### src/rtl/clock_pkg.sv
// Shared definitions for the clock's set/adjust path.
//   BTN_PRESSED / BTN_RELEASED : logic levels of the active-low push-buttons
//   DEF_*                      : default debounce and auto-repeat timing, in clk cycles
//   cnt_width()                : bits needed to hold a counter value 0..max_val
//   press_edge / release_edge  : classify a stable-level transition (current vs next)
package clock_pkg;

  localparam logic BTN_PRESSED  = 1'b0;
  localparam logic BTN_RELEASED = 1'b1;

  localparam int DEF_DB_CYCLES     = 4;
  localparam int DEF_REPEAT_DELAY  = 32;
  localparam int DEF_REPEAT_PERIOD = 8;

  function automatic int cnt_width(input int max_val);
    return (max_val < 1) ? 1 : $clog2(max_val + 1);
  endfunction

  function automatic logic press_edge(input logic cur_n, input logic nxt_n);
    return (cur_n == BTN_RELEASED) && (nxt_n == BTN_PRESSED);
  endfunction

  function automatic logic release_edge(input logic cur_n, input logic nxt_n);
    return (cur_n == BTN_PRESSED) && (nxt_n == BTN_RELEASED);
  endfunction

endpackage

### src/rtl/debounce_channel.sv
// One push-button channel: 2-FF synchroniser followed by a debouncer.
// A level change is accepted once the synchronised value has differed from the
// stable level for DB_CYCLES consecutive cycles.
//   clk          in   system clock
//   rst_n        in   async active-low reset (channel comes up released)
//   raw_n        in   raw button, asynchronous, 0 = pressed
//   stable_n     out  debounced level (registered)
//   stable_nxt_n out  level stable_n takes on the next edge; a function of
//                     registers only, so press/release events can be acted on
//                     in the very edge that accepts them
module debounce_channel
  import clock_pkg::*;
#(
  parameter int DB_CYCLES = DEF_DB_CYCLES
) (
  input  logic clk,
  input  logic rst_n,
  input  logic raw_n,
  output logic stable_n,
  output logic stable_nxt_n
);

  localparam int CW = cnt_width(DB_CYCLES - 1);
  localparam logic [CW-1:0] CNT_LAST = CW'(DB_CYCLES - 1);

  logic          meta_n;
  logic          sync_n;
  logic [CW-1:0] cnt;
  logic          accept;

  assign accept       = (sync_n != stable_n) && (cnt == CNT_LAST);
  assign stable_nxt_n = accept ? sync_n : stable_n;

  always_ff @(posedge clk or negedge rst_n) begin
    if (!rst_n) begin
      meta_n   <= BTN_RELEASED;
      sync_n   <= BTN_RELEASED;
      stable_n <= BTN_RELEASED;
      cnt      <= '0;
    end else begin
      meta_n <= raw_n;
      sync_n <= meta_n;
      if (sync_n == stable_n) begin
        cnt <= '0;
      end else if (accept) begin
        stable_n <= sync_n;
        cnt      <= '0;
      end else begin
        cnt <= cnt + CW'(1);
      end
    end
  end

endmodule

### src/rtl/button_conditioner.sv
// Conditions the three raw SET/UP/DOWN buttons for second_control.
//   clk         in   system clock
//   rst_n       in   async active-low reset
//   btn_set_n   in   raw SET button, 0 = pressed
//   btn_up_n    in   raw UP button, 0 = pressed
//   btn_down_n  in   raw DOWN button, 0 = pressed
//   set_ena     out  adjust mode, toggled by each SET press
//   up          out  active-low 1-cycle increment pulse with auto-repeat
//   down        out  active-low 1-cycle decrement pulse with auto-repeat
// UP/DOWN only act while set_ena is high and exactly one of them is held.
// A channel starts running on the edge it becomes the sole held button through
// its own press (or the other button's release); a button already held when
// set_ena rises therefore stays silent until pressed again.
module button_conditioner
  import clock_pkg::*;
#(
  parameter int DB_CYCLES     = DEF_DB_CYCLES,
  parameter int REPEAT_DELAY  = DEF_REPEAT_DELAY,
  parameter int REPEAT_PERIOD = DEF_REPEAT_PERIOD
) (
  input  logic clk,
  input  logic rst_n,
  input  logic btn_set_n,
  input  logic btn_up_n,
  input  logic btn_down_n,
  output logic set_ena,
  output logic up,
  output logic down
);

  localparam int HW = cnt_width(REPEAT_DELAY - 1);
  localparam logic [HW-1:0] HOLD_LAST   = HW'(REPEAT_DELAY - 1);
  // After a repeat pulse, restart this far below HOLD_LAST so the next pulse
  // lands REPEAT_PERIOD cycles later; the counter never exceeds HOLD_LAST.
  localparam logic [HW-1:0] HOLD_RELOAD = HW'(REPEAT_DELAY - REPEAT_PERIOD);

  logic set_cur_n, set_nxt_n;
  logic up_cur_n,  up_nxt_n;
  logic dn_cur_n,  dn_nxt_n;

  debounce_channel #(.DB_CYCLES(DB_CYCLES)) u_db_set (
    .clk(clk), .rst_n(rst_n), .raw_n(btn_set_n),
    .stable_n(set_cur_n), .stable_nxt_n(set_nxt_n)
  );

  debounce_channel #(.DB_CYCLES(DB_CYCLES)) u_db_up (
    .clk(clk), .rst_n(rst_n), .raw_n(btn_up_n),
    .stable_n(up_cur_n), .stable_nxt_n(up_nxt_n)
  );

  debounce_channel #(.DB_CYCLES(DB_CYCLES)) u_db_dn (
    .clk(clk), .rst_n(rst_n), .raw_n(btn_down_n),
    .stable_n(dn_cur_n), .stable_nxt_n(dn_nxt_n)
  );

  logic          set_press;
  logic          up_solo, dn_solo;
  logic          up_trig, dn_trig;
  logic          up_cont, dn_cont;
  logic          up_fire, dn_fire;
  logic          up_run,  dn_run;
  logic [HW-1:0] up_hold, dn_hold;
  logic [HW-1:0] up_hold_nxt, dn_hold_nxt;

  assign set_press = press_edge(set_cur_n, set_nxt_n);

  // Decisions use the post-edge stable levels so a release suppresses the
  // pulse on its own edge, and both-held blocks both channels at once.
  assign up_solo = (up_nxt_n == BTN_PRESSED) && (dn_nxt_n == BTN_RELEASED);
  assign dn_solo = (dn_nxt_n == BTN_PRESSED) && (up_nxt_n == BTN_RELEASED);

  assign up_trig = set_ena && up_solo &&
                   (press_edge(up_cur_n, up_nxt_n) ||
                    (release_edge(dn_cur_n, dn_nxt_n) && up_cur_n == BTN_PRESSED));
  assign dn_trig = set_ena && dn_solo &&
                   (press_edge(dn_cur_n, dn_nxt_n) ||
                    (release_edge(up_cur_n, up_nxt_n) && dn_cur_n == BTN_PRESSED));

  assign up_cont = set_ena && up_run && up_solo;
  assign dn_cont = set_ena && dn_run && dn_solo;

  assign up_fire = up_trig || (up_cont && up_hold == HOLD_LAST);
  assign dn_fire = dn_trig || (dn_cont && dn_hold == HOLD_LAST);

  always_comb begin
    up_hold_nxt = '0;
    if (!up_trig && up_cont) begin
      up_hold_nxt = (up_hold == HOLD_LAST) ? HOLD_RELOAD : up_hold + HW'(1);
    end
  end

  always_comb begin
    dn_hold_nxt = '0;
    if (!dn_trig && dn_cont) begin
      dn_hold_nxt = (dn_hold == HOLD_LAST) ? HOLD_RELOAD : dn_hold + HW'(1);
    end
  end

  always_ff @(posedge clk or negedge rst_n) begin
    if (!rst_n) begin
      set_ena <= 1'b0;
      up      <= 1'b1;
      down    <= 1'b1;
      up_run  <= 1'b0;
      dn_run  <= 1'b0;
      up_hold <= '0;
      dn_hold <= '0;
    end else begin
      set_ena <= set_ena ^ set_press;
      up      <= ~up_fire;
      down    <= ~dn_fire;
      up_run  <= up_trig | up_cont;
      dn_run  <= dn_trig | dn_cont;
      up_hold <= up_hold_nxt;
      dn_hold <= dn_hold_nxt;
    end
  end

endmodule

### config.mk
export PLATFORM = asap7
export DESIGN_NAME = button_conditioner
export DESIGN_NICKNAME = d
export VERILOG_FILES = /design/src/rtl/clock_pkg.sv /design/src/rtl/debounce_channel.sv /design/src/rtl/button_conditioner.sv
export SDC_FILE = /design/constraint.sdc
export NUM_CORES = 1
export LEC_CHECK = 0
export BUFFER_PORTS_ARGS = -buffer_cell BUFx2_ASAP7_75t_R
export CAP_MARGIN = 25
export CELL_PAD_IN_SITES_DETAIL_PLACEMENT = 1
export CELL_PAD_IN_SITES_GLOBAL_PLACEMENT = 1
export CORE_MARGIN = 1
export CORE_UTILIZATION = 30
export CORNER = BC
export CTS_BUF_LIST = BUFx16f_ASAP7_75t_R
export DETAILED_ROUTE_END_ITERATION = 10
export HOLD_SLACK_MARGIN = 8.0
export PLACE_DENSITY_LB_ADDON = 0.1
export SYNTH_ARGS = -nofsm -noshare
export SYNTH_HDL_FRONTEND = slang
export SYNTH_HIERARCHICAL = 1
export SYNTH_MINIMUM_KEEP_SIZE = 0
export SYNTH_SLANG_ARGS = --single-unit
### constraint.sdc
# times in ps, capacitances in fF
create_clock -name clk -period 150 [get_ports clk]
set_input_delay 30 -clock clk [delete_from_list [all_inputs] [get_ports clk]]
set_output_delay 30 -clock clk [all_outputs]
set_load 3 [all_outputs]
### asap7_excerpts/config.mk
# From asap7/config.mk (excerpt)
# A value set with ?= is a default, which the design's own settings replace.
export DONT_USE_CELLS          = *x1p*_ASAP7* *xp*_ASAP7*
export DONT_USE_CELLS          += SDF* ICG*
export IO_PLACER_H             ?= M4
export IO_PLACER_V             ?= M5
export MIN_ROUTING_LAYER       ?= M2
export MIN_CLK_ROUTING_LAYER   ?= M4
export MAX_ROUTING_LAYER       ?= M7
### asap7_excerpts/tech.lef
# From asap7/lef/asap7_tech_1x_201209.lef (excerpt)
LAYER M1
  TYPE ROUTING ;
  DIRECTION VERTICAL ;
  PITCH 0.036 ;
  WIDTH 0.018 ;
END M1
LAYER M2
  TYPE ROUTING ;
  DIRECTION HORIZONTAL ;
  WIDTH 0.018 ;
  PITCH 0.045 0.036 ;
END M2
LAYER M3
  TYPE ROUTING ;
  DIRECTION VERTICAL ;
  PITCH 0.036 ;
  WIDTH 0.018 ;
END M3
LAYER M4
  TYPE ROUTING ;
  DIRECTION HORIZONTAL ;
  PITCH 0.048 ;
  WIDTH 0.024 ;
END M4
LAYER M5
  TYPE ROUTING ;
  DIRECTION VERTICAL ;
  PITCH 0.048 ;
  WIDTH 0.024 ;
END M5
LAYER M6
  TYPE ROUTING ;
  DIRECTION HORIZONTAL ;
  PITCH 0.064 ;
  WIDTH 0.032 ;
END M6
LAYER M7
  TYPE ROUTING ;
  DIRECTION VERTICAL ;
  PITCH 0.064 ;
  WIDTH 0.032 ;
  TYPE ROUTING ;
  DIRECTION VERTICAL ;
END M7
# From asap7/lef/asap7sc7p5t_28_R_1x_220121a.lef (excerpt)
SITE asap7sc7p5t
  CLASS CORE ;
  SIZE 0.054 BY 0.270 ;
END asap7sc7p5t
### asap7_excerpts/setRC.tcl
# From asap7/setRC.tcl (excerpt)
# kohm/um and fF/um, for estimates until the routed wires are extracted.
set_layer_rc -layer M2 -resistance 4.62311E-02 -capacitance 1.84542E-01
set_layer_rc -layer M3 -resistance 3.63251E-02 -capacitance 1.53955E-01
set_layer_rc -layer M4 -resistance 2.03083E-02 -capacitance 1.89434E-01
set_layer_rc -layer M5 -resistance 1.93005E-02 -capacitance 1.71593E-01
set_layer_rc -layer M6 -resistance 1.18619E-02 -capacitance 1.76146E-01
set_layer_rc -layer M7 -resistance 1.25311E-02 -capacitance 1.47030E-01
set_wire_rc -signal -resistance 3.23151E-02 -capacitance 1.73323E-01
set_wire_rc -clock -resistance 5.13971E-02 -capacitance 1.44549E-01
### asap7_excerpts/cells.lib
/* An excerpt, not the whole library; the values are those that the flow read. It holds, for a
   selection of cell families, the type with the most total area after synthesis of the first run.
   It also covers part of the worst setup path after layout of the first run. Some of that path's
   arcs have their delay table, with only the index points near the path's slews and loads. Where
   several tables fit an arc's edges, the slowest sets its delay; tables that set no delay on this
   path are left out. Units and nominal conditions, the same in each file, are given once. Other
   cells, attributes and tables are omitted. */
/* asap7/lib/NLDM/asap7sc7p5t_AO_RVT_FF_nldm_211120.lib.gz */
library (asap7sc7p5t_AO_RVT_FF_nldm_211120) {
  delay_model : table_lookup;
  capacitive_load_unit (1,ff);
  leakage_power_unit : "1pW";
  time_unit : "1ps";
  voltage_unit : "1V";
  input_threshold_pct_fall : 50;
  input_threshold_pct_rise : 50;
  nom_temperature : 0;
  nom_voltage : 0.77;
  output_threshold_pct_fall : 50;
  output_threshold_pct_rise : 50;
  slew_lower_threshold_pct_fall : 10;
  slew_lower_threshold_pct_rise : 10;
  slew_upper_threshold_pct_fall : 90;
  slew_upper_threshold_pct_rise : 90;
  operating_conditions (PVT_0P77V_0C) {
    process : 1;
    temperature : 0;
    voltage : 0.77;
  }
  lu_table_template (delay_template_7x7_x1) {
    variable_1 : input_net_transition;
    variable_2 : total_output_net_capacitance;
  }
  cell (AOI21x1_ASAP7_75t_R) {
    area : 0.11664;
    leakage_power () {
      value : 80.7926;
    }
    pin (Y) {
      direction : output;
      function : "(!A1 * !B) + (!A2 * !B)";
      timing () {
        related_pin : "B";
        timing_sense : negative_unate;
        timing_type : combinational;
        when : "(A1 * !A2)";
        cell_fall (delay_template_7x7_x1) {
          index_1 ("10, 20, 40");
          index_2 ("1.44, 2.88");
          values ( \
            "8.12205, 10.7903", \
            "10.2935, 13.6661", \
            "13.1575, 17.6704" \
          );
        }
      }
    }
    pin (A1) {
      direction : input;
      capacitance : 1.23979;
    }
    pin (A2) {
      direction : input;
      capacitance : 1.08977;
    }
    pin (B) {
      direction : input;
      capacitance : 1.24162;
    }
  }
}
/* asap7/lib/NLDM/asap7sc7p5t_INVBUF_RVT_FF_nldm_220122.lib.gz */
library (asap7sc7p5t_INVBUF_RVT_FF_nldm_211120) {
  lu_table_template (delay_template_7x7_x1) {
    variable_1 : input_net_transition;
    variable_2 : total_output_net_capacitance;
  }
  cell (INVx1_ASAP7_75t_R) {
    area : 0.04374;
    pin (Y) {
      direction : output;
      function : "!A";
      timing () {
        related_pin : "A";
        timing_sense : negative_unate;
        timing_type : combinational;
        cell_rise (delay_template_7x7_x1) {
          index_1 ("10, 20, 40");
          index_2 ("0.72, 1.44, 2.88");
          values ( \
            "6.61307, 8.77241, 12.5882", \
            "8.68634, 11.5546, 16.0743", \
            "11.5826, 15.3862, 21.4407" \
          );
        }
      }
    }
    pin (A) {
      direction : input;
      capacitance : 0.683716;
    }
  }
}
/* asap7/lib/NLDM/asap7sc7p5t_OA_RVT_FF_nldm_211120.lib.gz */
library (asap7sc7p5t_OA_RVT_FF_nldm_211120) {
  lu_table_template (delay_template_7x7_x1) {
    variable_1 : input_net_transition;
    variable_2 : total_output_net_capacitance;
  }
  cell (OA21x2_ASAP7_75t_R) {
    area : 0.10206;
    pin (Y) {
      direction : output;
      function : "(A1 * B) + (A2 * B)";
      timing () {
        related_pin : "A2";
        timing_sense : positive_unate;
        timing_type : combinational;
        cell_rise (delay_template_7x7_x1) {
          index_1 ("20, 40");
          index_2 ("1.44, 2.88");
          values ( \
            "19.3188, 21.8512", \
            "23.0486, 25.6471" \
          );
        }
      }
    }
    pin (A1) {
      direction : input;
      capacitance : 0.618357;
    }
    pin (A2) {
      direction : input;
      capacitance : 0.64849;
    }
    pin (B) {
      direction : input;
      capacitance : 0.636321;
    }
  }
}
/* asap7/lib/NLDM/asap7sc7p5t_SIMPLE_RVT_FF_nldm_211120.lib.gz */
library (asap7sc7p5t_SIMPLE_RVT_FF_nldm_250407) {
  lu_table_template (delay_template_7x7) {
    variable_1 : input_net_transition;
    variable_2 : total_output_net_capacitance;
  }
  cell (AND4x2_ASAP7_75t_R) {
    area : 0.11664;
    pin (Y) {
      direction : output;
      function : "(A * B * C * D)";
      timing () {
        related_pin : "B";
        timing_sense : positive_unate;
        timing_type : combinational;
        cell_rise (delay_template_7x7) {
          index_1 ("20, 40, 80");
          index_2 ("1.44, 2.88");
          values ( \
            "28.0405, 31.3066", \
            "31.7898, 35.1173", \
            "37.4246, 40.7826" \
          );
        }
      }
    }
    pin (A) {
      direction : input;
      capacitance : 0.656848;
    }
    pin (B) {
      direction : input;
      capacitance : 0.613642;
    }
    pin (C) {
      direction : input;
      capacitance : 0.611367;
    }
    pin (D) {
      direction : input;
      capacitance : 0.629098;
    }
  }
  cell (XOR2x1_ASAP7_75t_R) {
    area : 0.17496;
    cell_leakage_power : 156.966;
    leakage_power () {
      value : 156.966;
    }
    pin (Y) {
      direction : output;
      function : "(A * !B) + (!A * B)";
    }
    pin (A) {
      direction : input;
      capacitance : 1.70045;
    }
    pin (B) {
      direction : input;
      capacitance : 1.69692;
    }
  }
}
/* asap7/lib/NLDM/asap7sc7p5t_SEQ_RVT_FF_nldm_220123.lib */
library (asap7sc7p5t_SEQ_RVT_FF_nldm_220123) {
  cell (DFFASRHQNx1_ASAP7_75t_R) {
    area : 0.37908;
    leakage_power () {
      value : 190.671;
    }
    pin (QN) {
      direction : output;
      function : "IQN";
    }
    pin (CLK) {
      direction : input;
      capacitance : 0.503152;
    }
    pin (D) {
      direction : input;
      capacitance : 0.623429;
    }
    pin (RESETN) {
      direction : input;
      capacitance : 0.802909;
    }
    pin (SETN) {
      direction : input;
      capacitance : 1.16446;
    }
    ff (IQN,IQNN) {
      clear : "!SETN";
      clocked_on : "CLK";
      next_state : "!D";
      preset : "!RESETN";
    }
  }
}
# Word-level counts from Yosys, hierarchy flattened
# Index checks and enable logic that the tools add are counted.
[word_totals] reg_bits=30 out_inout_bits=3
[op_classes] n_reduce_logical=30 mux=13 bitwise=10 n_eq_ne=11 add_sub_neg=5
[ops] cell="$logic_and A1 B1 Y1" n=24
[ops] cell="$mux W5" n=4
[ops] cell="$mux W2" n=6
[ops] cell="$add A5 B1 Y5 const B" n=2
[ops] cell="$eq A5 B5 Y1 const B" n=2
[ops] cell="$not A1 Y1" n=7
[ops] cell="$add A2 B1 Y2 const B" n=3
[ops] cell="$eq A2 B2 Y1 const B" n=3
[ops] cell="$logic_or A1 B1 Y1" n=4
[ops] cell="$eq A1 B1 Y1" n=3
[ops] cell="$mux W1" n=3
[ops] cell="$ne A1 B1 Y1" n=3
[ops] cell="$logic_not A1 Y1" n=2
[ops] cell="$or A1 B1 Y1" n=2
[ops] cell="$xor A1 B1 Y1" n=1

# Logic depth before layout (Yosys ltp)
# Gate-level depths: netlist of the first run.
[depth] ltp_word=10 ltp_mapped=5 ltp_nobuf=5

# By module
# Netlist of the first run, hierarchy kept.
[modules_own_cells] mod="button_conditioner" seq_area_each_um2=5.686 area_per_inst_um2=10.002 n_inst=1 cells_each=64
[modules_own_cells] mod="debounce_channel" seq_area_each_um2=1.895 area_per_inst_um2=2.974 n_inst=3 cells_each=16

# Least setup slack after synthesis of the first run
# Ideal clock, no wire load.
[synth_path] kind="register to register" start="reg u_db_dn.cnt[0]" end="reg dn_hold[2]" slack_ps=-14.2 t_required_ps=135.1 stages_incl_launch_ff=6 arrival_ps=149.3 setup_ps=14.9 n_path_buf=0 synth_period_minus_slack_ps=164.2 cell_sequence="DFFASRHQNx1 -> OA21x2 -> AOI21x1 -> INVx1 -> AND4x1 -> AND4x2"
[synth_via] elab_chain_len=10
[synth_lines] item="start: declaration" line_no="debounce_channel.sv:28" text="logic [CW-1:0] cnt;"
[synth_lines] item="start signal: assignment" line_no="debounce_channel.sv:49" text="cnt <= cnt + CW'(1);"
[synth_lines] item="$eq A2 B2 Y1 (*)" line_no="debounce_channel.sv:31" text="assign accept = (sync_n != stable_n) && (cnt == CNT_LAST);"
[synth_lines] item="$logic_and A1 B1 Y1 (*)" line_no="debounce_channel.sv:31"
[synth_lines] item="$mux W1 (*)"
[synth_lines] item="named net dn_nxt_n" line_no="button_conditioner.sv:39" text="logic dn_cur_n, dn_nxt_n;"
[synth_lines] item="$not A1 Y1 (*)" line_no="clock_pkg.sv:20, button_conditioner.sv:70"
[synth_lines] item="$logic_and A1 B1 Y1, on equally long branches" line_no="button_conditioner.sv:70, clock_pkg.sv:20"
[synth_lines] item="$logic_and A1 B1 Y1 / $logic_or A1 B1 Y1 (equally long branches)" line_no="button_conditioner.sv:75, button_conditioner.sv:76"
[synth_lines] item="$logic_and A1 B1 Y1" line_no="button_conditioner.sv:75" text="assign dn_trig = set_ena && dn_solo &&"
[synth_lines] item="$logic_not A1 Y1" line_no="button_conditioner.sv:94" text="if (!dn_trig && dn_cont) begin"
[synth_lines] item="$logic_and A1 B1 Y1 (*)" line_no="button_conditioner.sv:94"
[synth_lines] item="$mux W5 (*)" line_no="button_conditioner.sv:94"
[synth_lines] item="named net dn_hold_nxt[2]" line_no="button_conditioner.sv:63" text="logic [HW-1:0] up_hold_nxt, dn_hold_nxt;"
[synth_lines] item="end signal: assignment" line_no="button_conditioner.sv:115" text="dn_hold <= dn_hold_nxt;"
[synth_lines] item="end: declaration" line_no="button_conditioner.sv:62" text="logic [HW-1:0] up_hold, dn_hold;"
# The timed path passes the listed nets; every way through them passes the cells marked *.
# A chain may end at the register's enable or synchronous reset.

# Worst setup path in the final report of the first run
# Same ends and word-level chain as after synthesis.

# Cells and area after synthesis of the first run, for the excerpt's cell types
[synth_cell_usage] lib_cell="DFFASRHQNx1" n=30 total_area_um2=11.372
[synth_cell_usage] lib_cell="XOR2x1" n=6 total_area_um2=1.050
[synth_cell_usage] lib_cell="AOI21x1" n=8 total_area_um2=0.933
[synth_cell_usage] lib_cell="INVx1" n=16 total_area_um2=0.700
[synth_cell_usage] lib_cell="OA21x2" n=3 total_area_um2=0.306
[synth_cell_usage] lib_cell="AND4x2" n=1 total_area_um2=0.117
[synth_cell_usage] lib_cell="other types (15)" n=48 total_area_um2=4.447
[synth_cell_usage] lib_cell="all cells" n=112 total_area_um2=18.925

# Cell delays on the worst setup path of the routed design of the first run
# Extracted parasitics: loads include the wires, and delays are computed at the effective capacitance, not at the whole load.
[layout_launch] kind="register to register" launch_clk_at_ps=30.3
[layout_arcs] lib_cell="DFFASRHQNx1" arc="CLK->QN" edges="rise->rise" wire_delay_in_ps=0.0 input_transition_ps=6.8 fanout=3 load_cap_fF=2.79 arc_delay_ps=46.4 out_arrival_ps=76.6
[layout_arcs] lib_cell="OA21x2" arc="A2->Y" edges="rise->rise" wire_delay_in_ps=0.3 input_transition_ps=27.2 fanout=2 load_cap_fF=2.06 arc_delay_ps=21.7 out_arrival_ps=98.7
[layout_arcs] lib_cell="AOI21x1" arc="B->Y" edges="rise->fall" wire_delay_in_ps=0.1 input_transition_ps=10.8 fanout=3 load_cap_fF=2.40 arc_delay_ps=10.0 out_arrival_ps=108.8
[layout_arcs] lib_cell="INVx1" arc="A->Y" edges="fall->rise" wire_delay_in_ps=0.2 input_transition_ps=18.5 fanout=2 load_cap_fF=1.50 arc_delay_ps=11.3 out_arrival_ps=120.3
[layout_arcs] lib_cell="AND4x2" arc="A->Y" edges="rise->rise" wire_delay_in_ps=0.1 input_transition_ps=13.8 fanout=5 load_cap_fF=3.90 arc_delay_ps=31.0 out_arrival_ps=151.4
[layout_arcs] lib_cell="AND4x2" arc="B->Y" edges="rise->rise" wire_delay_in_ps=0.5 input_transition_ps=20.1 fanout=1 load_cap_fF=0.89 arc_delay_ps=26.8 out_arrival_ps=178.7
[layout_path_end] arrival_ps=178.8 t_required_ps=166.0 slack_ps=-12.8

==> results.md, run 1 <==
* CP required at 166 ps
* Initial DRC Count at 2
* Synth Area per Inst at 0.169 um2
* Max Cap Violations at 0
* Final Max Slew Viols at 0
* Rel. slew slack at 84.5%
* Routability cong. at 0.531
* Total track usage at 4.33%
* Post-synthesis sequential area ratio at 60.1%
* Clk Latency, worst-skew pair at 31 ps
* Net count, final at 179
* Period utilization at 109%
* PwrDens at 49300 nW/um2
* CP Class: flip-flop to flip-flop
* Failing checks: negative setup slack
* Final setup viols at 10
* IO Pins at 8
* M3 WL at 154 um
* Worst setup margin at -12.8 ps
* Outcome: finished with violations
* Hold Fails Final Rpt at 0
* Yosys top cell by area: DFFASRHQNx1
* Cell count of the worst reg-to-reg path at 5
* Yosys Warn Count at 35
* Max Freq at 6140 MHz
* Filler Cell Count at 366
* Via count at 1164
* PortBufs at 7
* Drt drc at 0
* N_diodes at 0
* Share of the synthesized area in the top cell type at 60.1%
* Die area at 98.8 um2
* Htree depth at 2
* Crit path launch type: flip-flop
* Tmin final at 163 ps
* Max FO, Critical Path at 5
* Total leakage power at 0.0121 uW
* HP Class: input pin to flip-flop
* Via count of the first global-routing pass at 1164
* Flop-to-flop setup slack at -13 ps
* RSZ-0062 raised after global routing: true
* Pre-CTS setup slack at -13.0 ps
* DR WL M4 at 14 um
* Drt total wl at 300 um
* Area delta synth->final at 37.0%
* Largest net degree at the start of global routing at 31
* R2R Path Start: u_db_dn/cnt[0]
* Die Span Y at 9.94 um
* Maximum vdd drop at 8.79 mV
* CTS buffer count at 5
* Most frequent cells in the layout: 30 x DFFASRHQNx1, 30 x TIEHIx1, 18 x INVx1, 18 x BUFx3, 10 x BUFx2
* Avg WL per Cell at 1.29 um
* Layout Skew at 1.55 ps
* CTS tree: done
* Grt total ovfl at 0
* Share of post-route cells with drive strength above 1 at 31.0%
* CTS clk-pin slew, worst paths at 7 ps
* Clock buffer depth at 2
* Crit path from: u_db_dn/cnt[0]
* Syn Inst Count at 112
* Largest cells by area after synthesis: DFFASRHQNx1 60%, XOR2x1 5.5%, AOI21x1 4.9%
* Clock sink count at 30
* Yosys reg bits at 30
* Synth unique cells at 21
* CP Capture Point: dn_hold[2]
* Core area at 61.7 um2
* First-pass DRT Iterations at 2
* Die width at 9.94 um
* Final core occ at 42.0%
* Critical path capture point type: flip-flop
* Worst-margin pin slew at 49.7 ps
* Detail Route Antenna Nets at 0
* M2 WL at 123 um
* Initial Utilization at 30.7%
* First-pass GRT wire length at 530 um
* # rows at 29
* Via-to-Cell Ratio at 5.02
* Detailed placement HPWL at 220 um
* R2R Path End: dn_hold[2]
* Worst EP arrival at 179 ps
* Cell Area, Synth at 18.9 um2
* Clock root buffer: BUFx16f
==> stage by stage <==
step                      instance area [um2]  instances  TNS [ps]  power [uW]  hold WS, ps
after floorplan                          20.1        138     -86.8         703         4.21
after global placement                   23.9        221     -60.6         837         31.0
after detailed placement                 23.9        221     -77.8         847         31.1
after CTS                                25.9        232     -83.6        1290         9.73
after global routing                     25.9        232      -130        1330         9.66
final                                    25.9        232     -73.4        1280         10.8
==> how the worst min path moves through the flow <==
stage          cells after the start        endpoint  slack (ps)      startpoint
2_1_floorplan                      0            down           4           rst_n
3_5_place_dp                       1  u_db_up/meta_n          31        btn_up_n
5_1_grt                            2  u_db_up/meta_n          10        btn_up_n
4_1_cts                            2  u_db_dn/meta_n          10      btn_down_n
6_report                           2  u_db_dn/meta_n          11      btn_down_n
3_3_place_gp                       1  u_db_up/sync_n          31  u_db_up/meta_n
==> what timing repair did <==
action | in CTS | in global routing
setup buffers | 1 | 0
hold endpoints to repair | 3 | 0
setup endpoints to repair | 10 | 11
hold buffers | 3 | 0
gates resized for setup | 2 | 0
pin swaps | 5 | 3
==> flip-flops by register name, indices dropped and copies added, names as in the netlist <==
signal and flops:
u_db_dn/cnt 2, u_db_up/meta_n 1, u_db_set/meta_n 1, up 1, u_db_up/stable_n 1, u_db_dn/sync_n 1
dn_hold 5, u_db_set/sync_n 1, dn_run 1, u_db_set/stable_n 1, u_db_up/sync_n 1, u_db_set/cnt 2
down 1, u_db_dn/stable_n 1, up_run 1, u_db_up/cnt 2, set_ena 1, u_db_dn/meta_n 1
up_hold 5
==> cell usage after synthesis (all sizes together) <==
cell,n
AND4,6
OR3,7
OAI21,3
AND3,6
DFFASRHQN,30
OR4,2
TIEHI,4
NOR2,4
OA21,3
INV,17
AO21,2
XNOR2,1
AND2,8
XOR2,8
NAND2,3
AOI21,8
==> per-layer routing <==
metal  vias up  GRT usage (%)  part of all wire [%]
M7           -              0                     0
M6           0              0                     0
M5           0           1.77                   2.7
M4          12           2.07                   4.7
M3          21           8.57                    51
M2         686           8.84                    41
M1         445              -                     -
==> critical path, stage by stage (launching register included) <==
cell         delay [ps]
DFFASRHQNx1          46
OA21x2               22
AOI21x1              10
INVx1                11
AND4x2               31
AND4x2               27
==> where the power goes <==
group | switching [uW] | internal, uW | total (uW) | leakage, uW
Sequential | 54.4 | 335 | 390 | 0.00332
Combinational | 211 | 246 | 457 | 0.00712
Clock | 128 | 305 | 433 | 0.00166
==> area by class of cell <==
type	instances	area, um2	share of cell area, %
Clock inverter	2	0.0875	0.337
Inverter	17	0.773	2.98
Clock buffer	5	1.60	6.19
Tie cell	30	1.31	5.06
Timing Repair Buffer	29	2.45	9.45
Tap cell	58	1.69	6.52
Multi-Input combinational cell	61	6.63	25.6
Sequential cell	30	11.4	43.9
==> cells by family (layout without fill, tap and decap cells) <==
group / Yosys count / in the layout / synth area share [%]
other cells: 4 / 30 / 0.924
simple gates: 36 / 36 / 17.4
compound gates: 16 / 16 / 9.40
xor+xnor: 9 / 9 / 8.09
flops: 30 / 30 / 60.1
buf+inv: 17 / 53 / 4.08
(Power assumes the default switching activity.)
==> run 2: changes to the inputs <==
CELL_PAD_IN_SITES_GLOBAL_PLACEMENT = 2   (was 1)
==> run 2 against run 1 <==
The run still ends with negative setup slack unresolved. Clock skew up 0.24 ps. Clock power grew 3%. Sequential share of layout area about the same. Hold slack lost 0.40 ps. Cell count grew 0.43%. Clock-buffer cell count is the same. Critical path depth unchanged. Utilization hardly changed. Die area unchanged. Highest routed layer unchanged. Maximum frequency grew 0.15%. Register-to-register slack barely moved. Wire length shrank 2.7%.
==> results.md, run 2 (same netlist as run 1, synthesis figures left out) <==
* Htree depth at 2 (unchanged)
* Share of post-route cells with drive strength above 1 at 32.0% (+0.97 points)
* Critical path capture point type: flip-flop
* Sw Ratio at 31.0% (+0.24 points)
* IO Pins at 8 (unchanged)
* Sw Pwr at 401 uW (+2.1%)
* Period utilization at 108% (-0.16 points)
* Routability cong. at 0.522 (-1.7%)
* # rows at 29 (unchanged)
* Outcome: finished with violations
* Final core occ at 42.0% (about the same)
* Family with the most delay on the worst path: simple AND/OR/NAND/NOR gates
* Maximum vdd drop at 11.7 mV (+33%)
* RSZ-0062 raised after global routing: true
* Biggest regs: dn_hold (5), up_hold (5)
* CTS buffer count at 5 (unchanged)
* CP bufs+invs at 1 (unchanged)
* Core area at 61.7 um2 (unchanged)
* Final Max Slew Viols at 0 (unchanged)
* Clock share of power at 34.3% (+0.5 points)
* Detail Route Antenna Nets at 0 (unchanged)
* Max FO, Critical Path at 5 (unchanged)
* Pre-CTS setup slack at -12.0 ps (+1.06 ps)
* Via count of the first global-routing pass at 1136 (-2.4%)
* Non-filler cells, final at 233 (+0.43%)
* Tmin final at 163 ps (-0.245 ps)
* Slowest cell delay on critical path at 46 ps (about the same)
* Worst setup margin at -12.5 ps (+0.245 ps)
* Die area at 98.8 um2 (unchanged)
* Logic pwr share at 35.7% (about the same)
* Critical-path cell list: OA21x2 -> AOI21x1 -> INVx1 -> AND4x2 -> AND4x2
* CP required at 166 ps (about the same)
* Detailed placement HPWL at 213 um (-2.9%)
* CTS clk-pin slew, worst paths at 7 ps (about the same)
* Via-to-Cell Ratio at 4.92 (-1.9%)
* Most frequent cells in the layout: 30 x DFFASRHQNx1, 30 x TIEHIx1, 19 x BUFx3
* Multi-input logic area at 6.63 um2 (unchanged)
* Fin Hold WS at 10.5 ps (-0.396 ps)
* Layout Skew at 1.79 ps (+0.243 ps)
* Internal power at 895 uW (+0.96%)
* CP Class: flip-flop to flip-flop
* Max Freq at 6150 MHz (+0.15%)
* Clock root buffer: BUFx16f
* Worst path slowest cell: DFFASRHQNx1
* Setup TNS at -90.8 ps (-17.5 ps)
* Via count at 1147 (-1.5%)
* Initial DRC Count at 3 (+1)
* Clock sink count at 30 (unchanged)
* First-pass GRT wire length at 502 um (-5.3%)
* Sequential share of power at 30.0% (-0.5 points)
* PwrDens at 50000 nW/um2 (+1.3%)
* Worst path most repeated cell: AND4x2
* Total leakage power at 0.0120 uW (-0.56%)
* Grt total ovfl at 0 (unchanged)
* Clock buffer depth at 2 (unchanged)
* Hold Fails Final Rpt at 0 (unchanged)
* Worst EP arrival at 179 ps (about the same)
* Avg WL per Cell at 1.25 um (-3.1%)
* Filler Cell Count at 368 (+0.55%)
* Drt total wl at 292 um (-2.7%)
* Failing checks: negative setup slack
* Clk Latency, worst-skew pair at 31 ps (about the same)
* Inst Count DP at 220 (-0.45%)
* N_diodes at 0 (unchanged)
* Net count, final at 179 (unchanged)
* Total track usage at 4.07% (-0.26 points)
* HP Class: input pin to flip-flop
* Drt drc at 0 (unchanged)
* PortBufs at 7 (unchanged)
* Rel. slew slack at 70.7% (-14 points)
* First-pass DRT Iterations at 5 (+3)
* Initial Utilization at 30.7% (unchanged)
* Largest net degree at the start of global routing at 25 (-19%)
* Die Span Y at 9.94 um (unchanged)
* Area delta synth->final at 37.1% (about the same)
* Crit path launch type: flip-flop
* Worst-margin pin slew at 93.8 ps (+44.1 ps)
* CTS tree: done
* Die width at 9.94 um (unchanged)
* Register area at 11.4 um2 (unchanged)
* Max Cap Violations at 0 (unchanged)
* Final setup viols at 12 (+2)
## run 2: cell types whose count changed in the layout (fill, tap and decap cells not counted)
cell    delta
INVx2      +2
BUFx3      +1
INVx1      -1
BUFx6f     -1
## run 2: metal layers
layer	GRT usage (%)	vias up	wire length, um
M3	7.97	21	150
M1	-	443	-
M4	2.15	9	15
M6	0	0	0
M5	1.55	0	6
M7	0	-	0
M2	8.33	674	120
## run 2: stage by stage
stage / cell area [um2] / power (uW)
detailed placement: 23.8 / 840
global placement: 23.8 / 833
finish: 25.9 / 1300
global route: 25.9 / 1340
floorplan: 20.1 / 703
CTS: 25.9 / 1300
## run 2: cell type report
class                           count  area share (%)
Tie cell                           30            5.06
Sequential cell                    30            43.8
Clock inverter                      3           0.618
Timing Repair Buffer               29            9.22
Multi-Input combinational cell     61            25.6
Inverter                           17            2.98
Tap cell                           58            6.52
Clock buffer                        5            6.18
## run 2: path summary, 6_finish.rpt
kind	cells after the start	start	to	slack, ps
setup / recovery	5	u_db_dn/cnt[0]	dn_hold[2]	-13
hold / removal	2	btn_up_n	u_db_up/meta_n	10
setup reg to reg	5	u_db_dn/cnt[0]	dn_hold[2]	-13
hold reg to reg	1	u_db_set/meta_n	u_db_set/sync_n	32
max in group asynchronous	2	rst_n	up_run	84
min in group asynchronous	1	rst_n	dn_hold[3]	12
## run 2: timing repair
action                     in CTS  in global routing
hold endpoints to repair        3                  0
resized for setup               2                  0
pin swaps                       4                  6
setup buffers                   1                  1
gates cloned                    0                  0
setup endpoints to repair      10                 11
hold buffers                    3                  0
## run 2: power groups by stage
stage                     Clock, uW  Sequential, uW  Combinational (uW)
after detailed placement          0             394                 447
after global placement            0             392                 441
final                           444             388                 463
after CTS                       451             390                 458
after floorplan                   0             413                 290
after global routing            458             394                 485
==> run 3: changes to the inputs <==
clock period = 140 ps   (was 150 ps; I/O delays follow)
==> run 3 against run 2 <==
The run still ends with negative setup slack unresolved. Global-route usage rose by 0.18 points. Hold slack got worse by 0.94 ps. Critical path depth did not move. Cell area rose by 1.5%. Critical endpoint unchanged. Clock skew rose by 0.44 ps. Clock power rose by 7.2%. Flip-flop and latch count did not move. Cell count rose by 2.1%. Via count rose by 0.78%. Setup slack got worse by 11 ps. Die area did not move.
==> results.md, run 3 (same netlist as run 1, synthesis figures left out) <==
* Area delta synth->final at 39.1%
* Drt total wl at 289 um (-1.0%)
* Internal power at 964 uW (+7.8%)
* Drt drc at 0 (unchanged)
* Worst setup margin at -23.6 ps (-11.1 ps)
* Final Max Slew Viols at 0 (unchanged)
* Net count, final at 184 (+2.8%)
* N_diodes at 0 (unchanged)
* Grt total ovfl at 0 (unchanged)
* Slowest cell delay on critical path at 46 ps (about the same)
* HP Class: input pin to asynchronous set/reset pin
* DR WL M4 at 13 um (-13%)
* Worst EP arrival at 180 ps (about the same)
* CTS tree: done
* Pre-CTS setup slack at -22.3 ps (-10.4 ps)
* Avg WL per Cell at 1.21 um (-3.1%)
* Maximum vdd drop at 10.2 mV (-13%)
* Worst path most repeated cell: AND4x2
* Failing checks: negative setup slack
* First-pass DRT Iterations at 3 (-2)
* Worst path slowest cell: DFFASRHQNx1
* Via count of the first global-routing pass at 1253 (+10%)
* Max Freq at 6110 MHz (-0.64%)
* Tmin final at 164 ps (+1.05 ps)
* Die area at 98.8 um2 (unchanged)
* Biggest regs: dn_hold (5), up_hold (5)
* Clock sink count at 30 (unchanged)
* Core area at 61.7 um2 (unchanged)
* Most frequent cells in the layout: 30 x DFFASRHQNx1, 30 x TIEHIx1, 21 x BUFx3
* Total track usage at 4.25% (+0.18 points)
* Detail Route Antenna Nets at 0 (unchanged)
* Via-to-Cell Ratio at 4.86 (-1.3%)
* Filler Cell Count at 384 (+4.3%)
* Critical path capture point type: flip-flop
* Rel. slew slack at 70.8% (+0.13 points)
* Detailed placement HPWL at 220 um (+2.9%)
* CTS buffer count at 5 (unchanged)
* Initial Utilization at 30.7% (unchanged)
* Clk Latency, worst-skew pair at 31 ps (about the same)
* Family with the most delay on the worst path: simple AND/OR/NAND/NOR gates
* PwrDens at 53000 nW/um2 (+6.1%)
* Sw Ratio at 30.9% (-0.076 points)
* Largest net degree at the start of global routing at 25 (unchanged)
* Max FO, Critical Path at 5 (unchanged)
* M2 WL at 117 um (-2.5%)
* Die width at 9.94 um (unchanged)
* Critical-path cell list: OA21x2 -> AOI21x1 -> INVx1 -> AND4x2 -> AND4x2
* Clock root buffer: BUFx16f
* Layout Skew at 2.23 ps (+0.441 ps)
* Total leakage power at 0.0124 uW (+3.3%)
* CP required at 156 ps (-10 ps)
* First-pass GRT wire length at 531 um (+5.8%)
* Setup TNS at -206 ps (-115 ps)
* Via count at 1156 (+0.78%)
* Sw Pwr at 431 uW (+7.4%)
* Period utilization at 117% (+8.5 points)
* Max Cap Violations at 0 (unchanged)
* Hold Fails Final Rpt at 0 (unchanged)
* # rows at 29 (unchanged)
* Logic pwr share at 36.2% (+0.5 points)
* Worst-margin pin slew at 93.4 ps (-0.431 ps)
* Initial DRC Count at 12 (+9)
* Htree depth at 2 (unchanged)
* PortBufs at 7 (unchanged)
* Outcome: finished with violations
* RSZ-0062 raised after global routing: true
* Routability cong. at 0.534 (+2.3%)
* IO Pins at 8 (unchanged)
* CTS clk-pin slew, worst paths at 7 ps (about the same)
* Sequential share of power at 29.6% (-0.4 points)
* CP Class: flip-flop to flip-flop
* Clock share of power at 34.1% (-0.2 points)
* Final setup viols at 14 (+2)
* Multi-input logic area at 6.63 um2 (unchanged)
* M3 WL at 149 um (-0.67%)
* Register area at 11.4 um2 (unchanged)
* Die Span Y at 9.94 um (unchanged)
* Clock buffer depth at 2 (unchanged)
* CP bufs+invs at 1 (unchanged)
* Share of post-route cells with drive strength above 1 at 33.9% (+1.9 points)
* Crit path launch type: flip-flop
[run 3: cell count changes in the layout (fill, tap and decap cells not counted)]
cell | previous run | this run
BUFx3 | 19 | 21
BUFx2 | 10 | 13
[run 3: final timing paths]
path	startpoint	endpoint	slack [ps]	cells past startpoint
setup / recovery	u_db_dn/cnt[0]	dn_hold[2]	-24	5
setup reg to reg	u_db_dn/cnt[0]	dn_hold[2]	-24	5
max in group asynchronous	rst_n	up_run	78	2
hold reg to reg	u_db_set/meta_n	u_db_set/sync_n	32	1
hold / removal	rst_n	dn_hold[3]	10	1
min in group clk	btn_up_n	u_db_up/meta_n	20	3
[run 3: timing repair]
| action | 4_1_cts | 5_1_grt |
|---|---|---|
| pin swaps | 4 | 3 |
| resized for setup | 2 | 0 |
| endpoints found under the hold margin | 3 | 1 |
| setup buffers | 1 | 0 |
| setup endpoints to repair | 14 | 15 |
| gates cloned | 0 | 0 |
| hold buffers | 5 | 1 |
[run 3: layer usage]
layer / vias to the layer above / global-route usage, % / share of wire (%)
M4: 13 / 1.61 / 4.5
M1: 454 / - / -
M6: 0 / 0 / 0
M2: 666 / 8.63 / 40
M3: 23 / 8.63 / 52
M7: - / 0 / 0
M5: 0 / 1.94 / 2.8
[run 3: stage by stage]
step	hold WS [ps]	std cells	power (uW)	instance area (um2)	utilization, %
after detailed placement	29.2	223	916	24.0	38.9
after floorplan	2.21	138	753	20.1	-
after CTS	8.35	237	1410	26.3	42.5
final	9.52	238	1400	26.3	42.7
after global routing	11.5	238	1450	26.3	42.7
after global placement	29.1	223	908	24.0	38.9
[run 3: cell type report]
type,count,share of cell area [%]
flip-flops and latches,30,43.2
multi-input cells,61,25.2
repair buffers,34,10.6
well taps,58,6.42
clock buffers,5,6.09
tie cells,30,4.98
inverters,17,2.93
clock inverters,3,0.609
[run 3: worst register-to-register path, stage by stage (launching register included)]
cell and delay [ps]:
DFFASRHQNx1 46, OA21x2 22, AOI21x1 10, INVx1 12, AND4x2 31, AND4x2 27
[run 3: power groups by stage]
| stage | clock network, uW | registers [uW] | logic (uW) |
|---|---|---|---|
| finish | 476 | 414 | 506 |
| floorplan | 0 | 442 | 311 |
| global route | 492 | 420 | 533 |
| detailed placement | 0 | 419 | 497 |
| global placement | 0 | 416 | 492 |
| CTS | 482 | 415 | 511 |
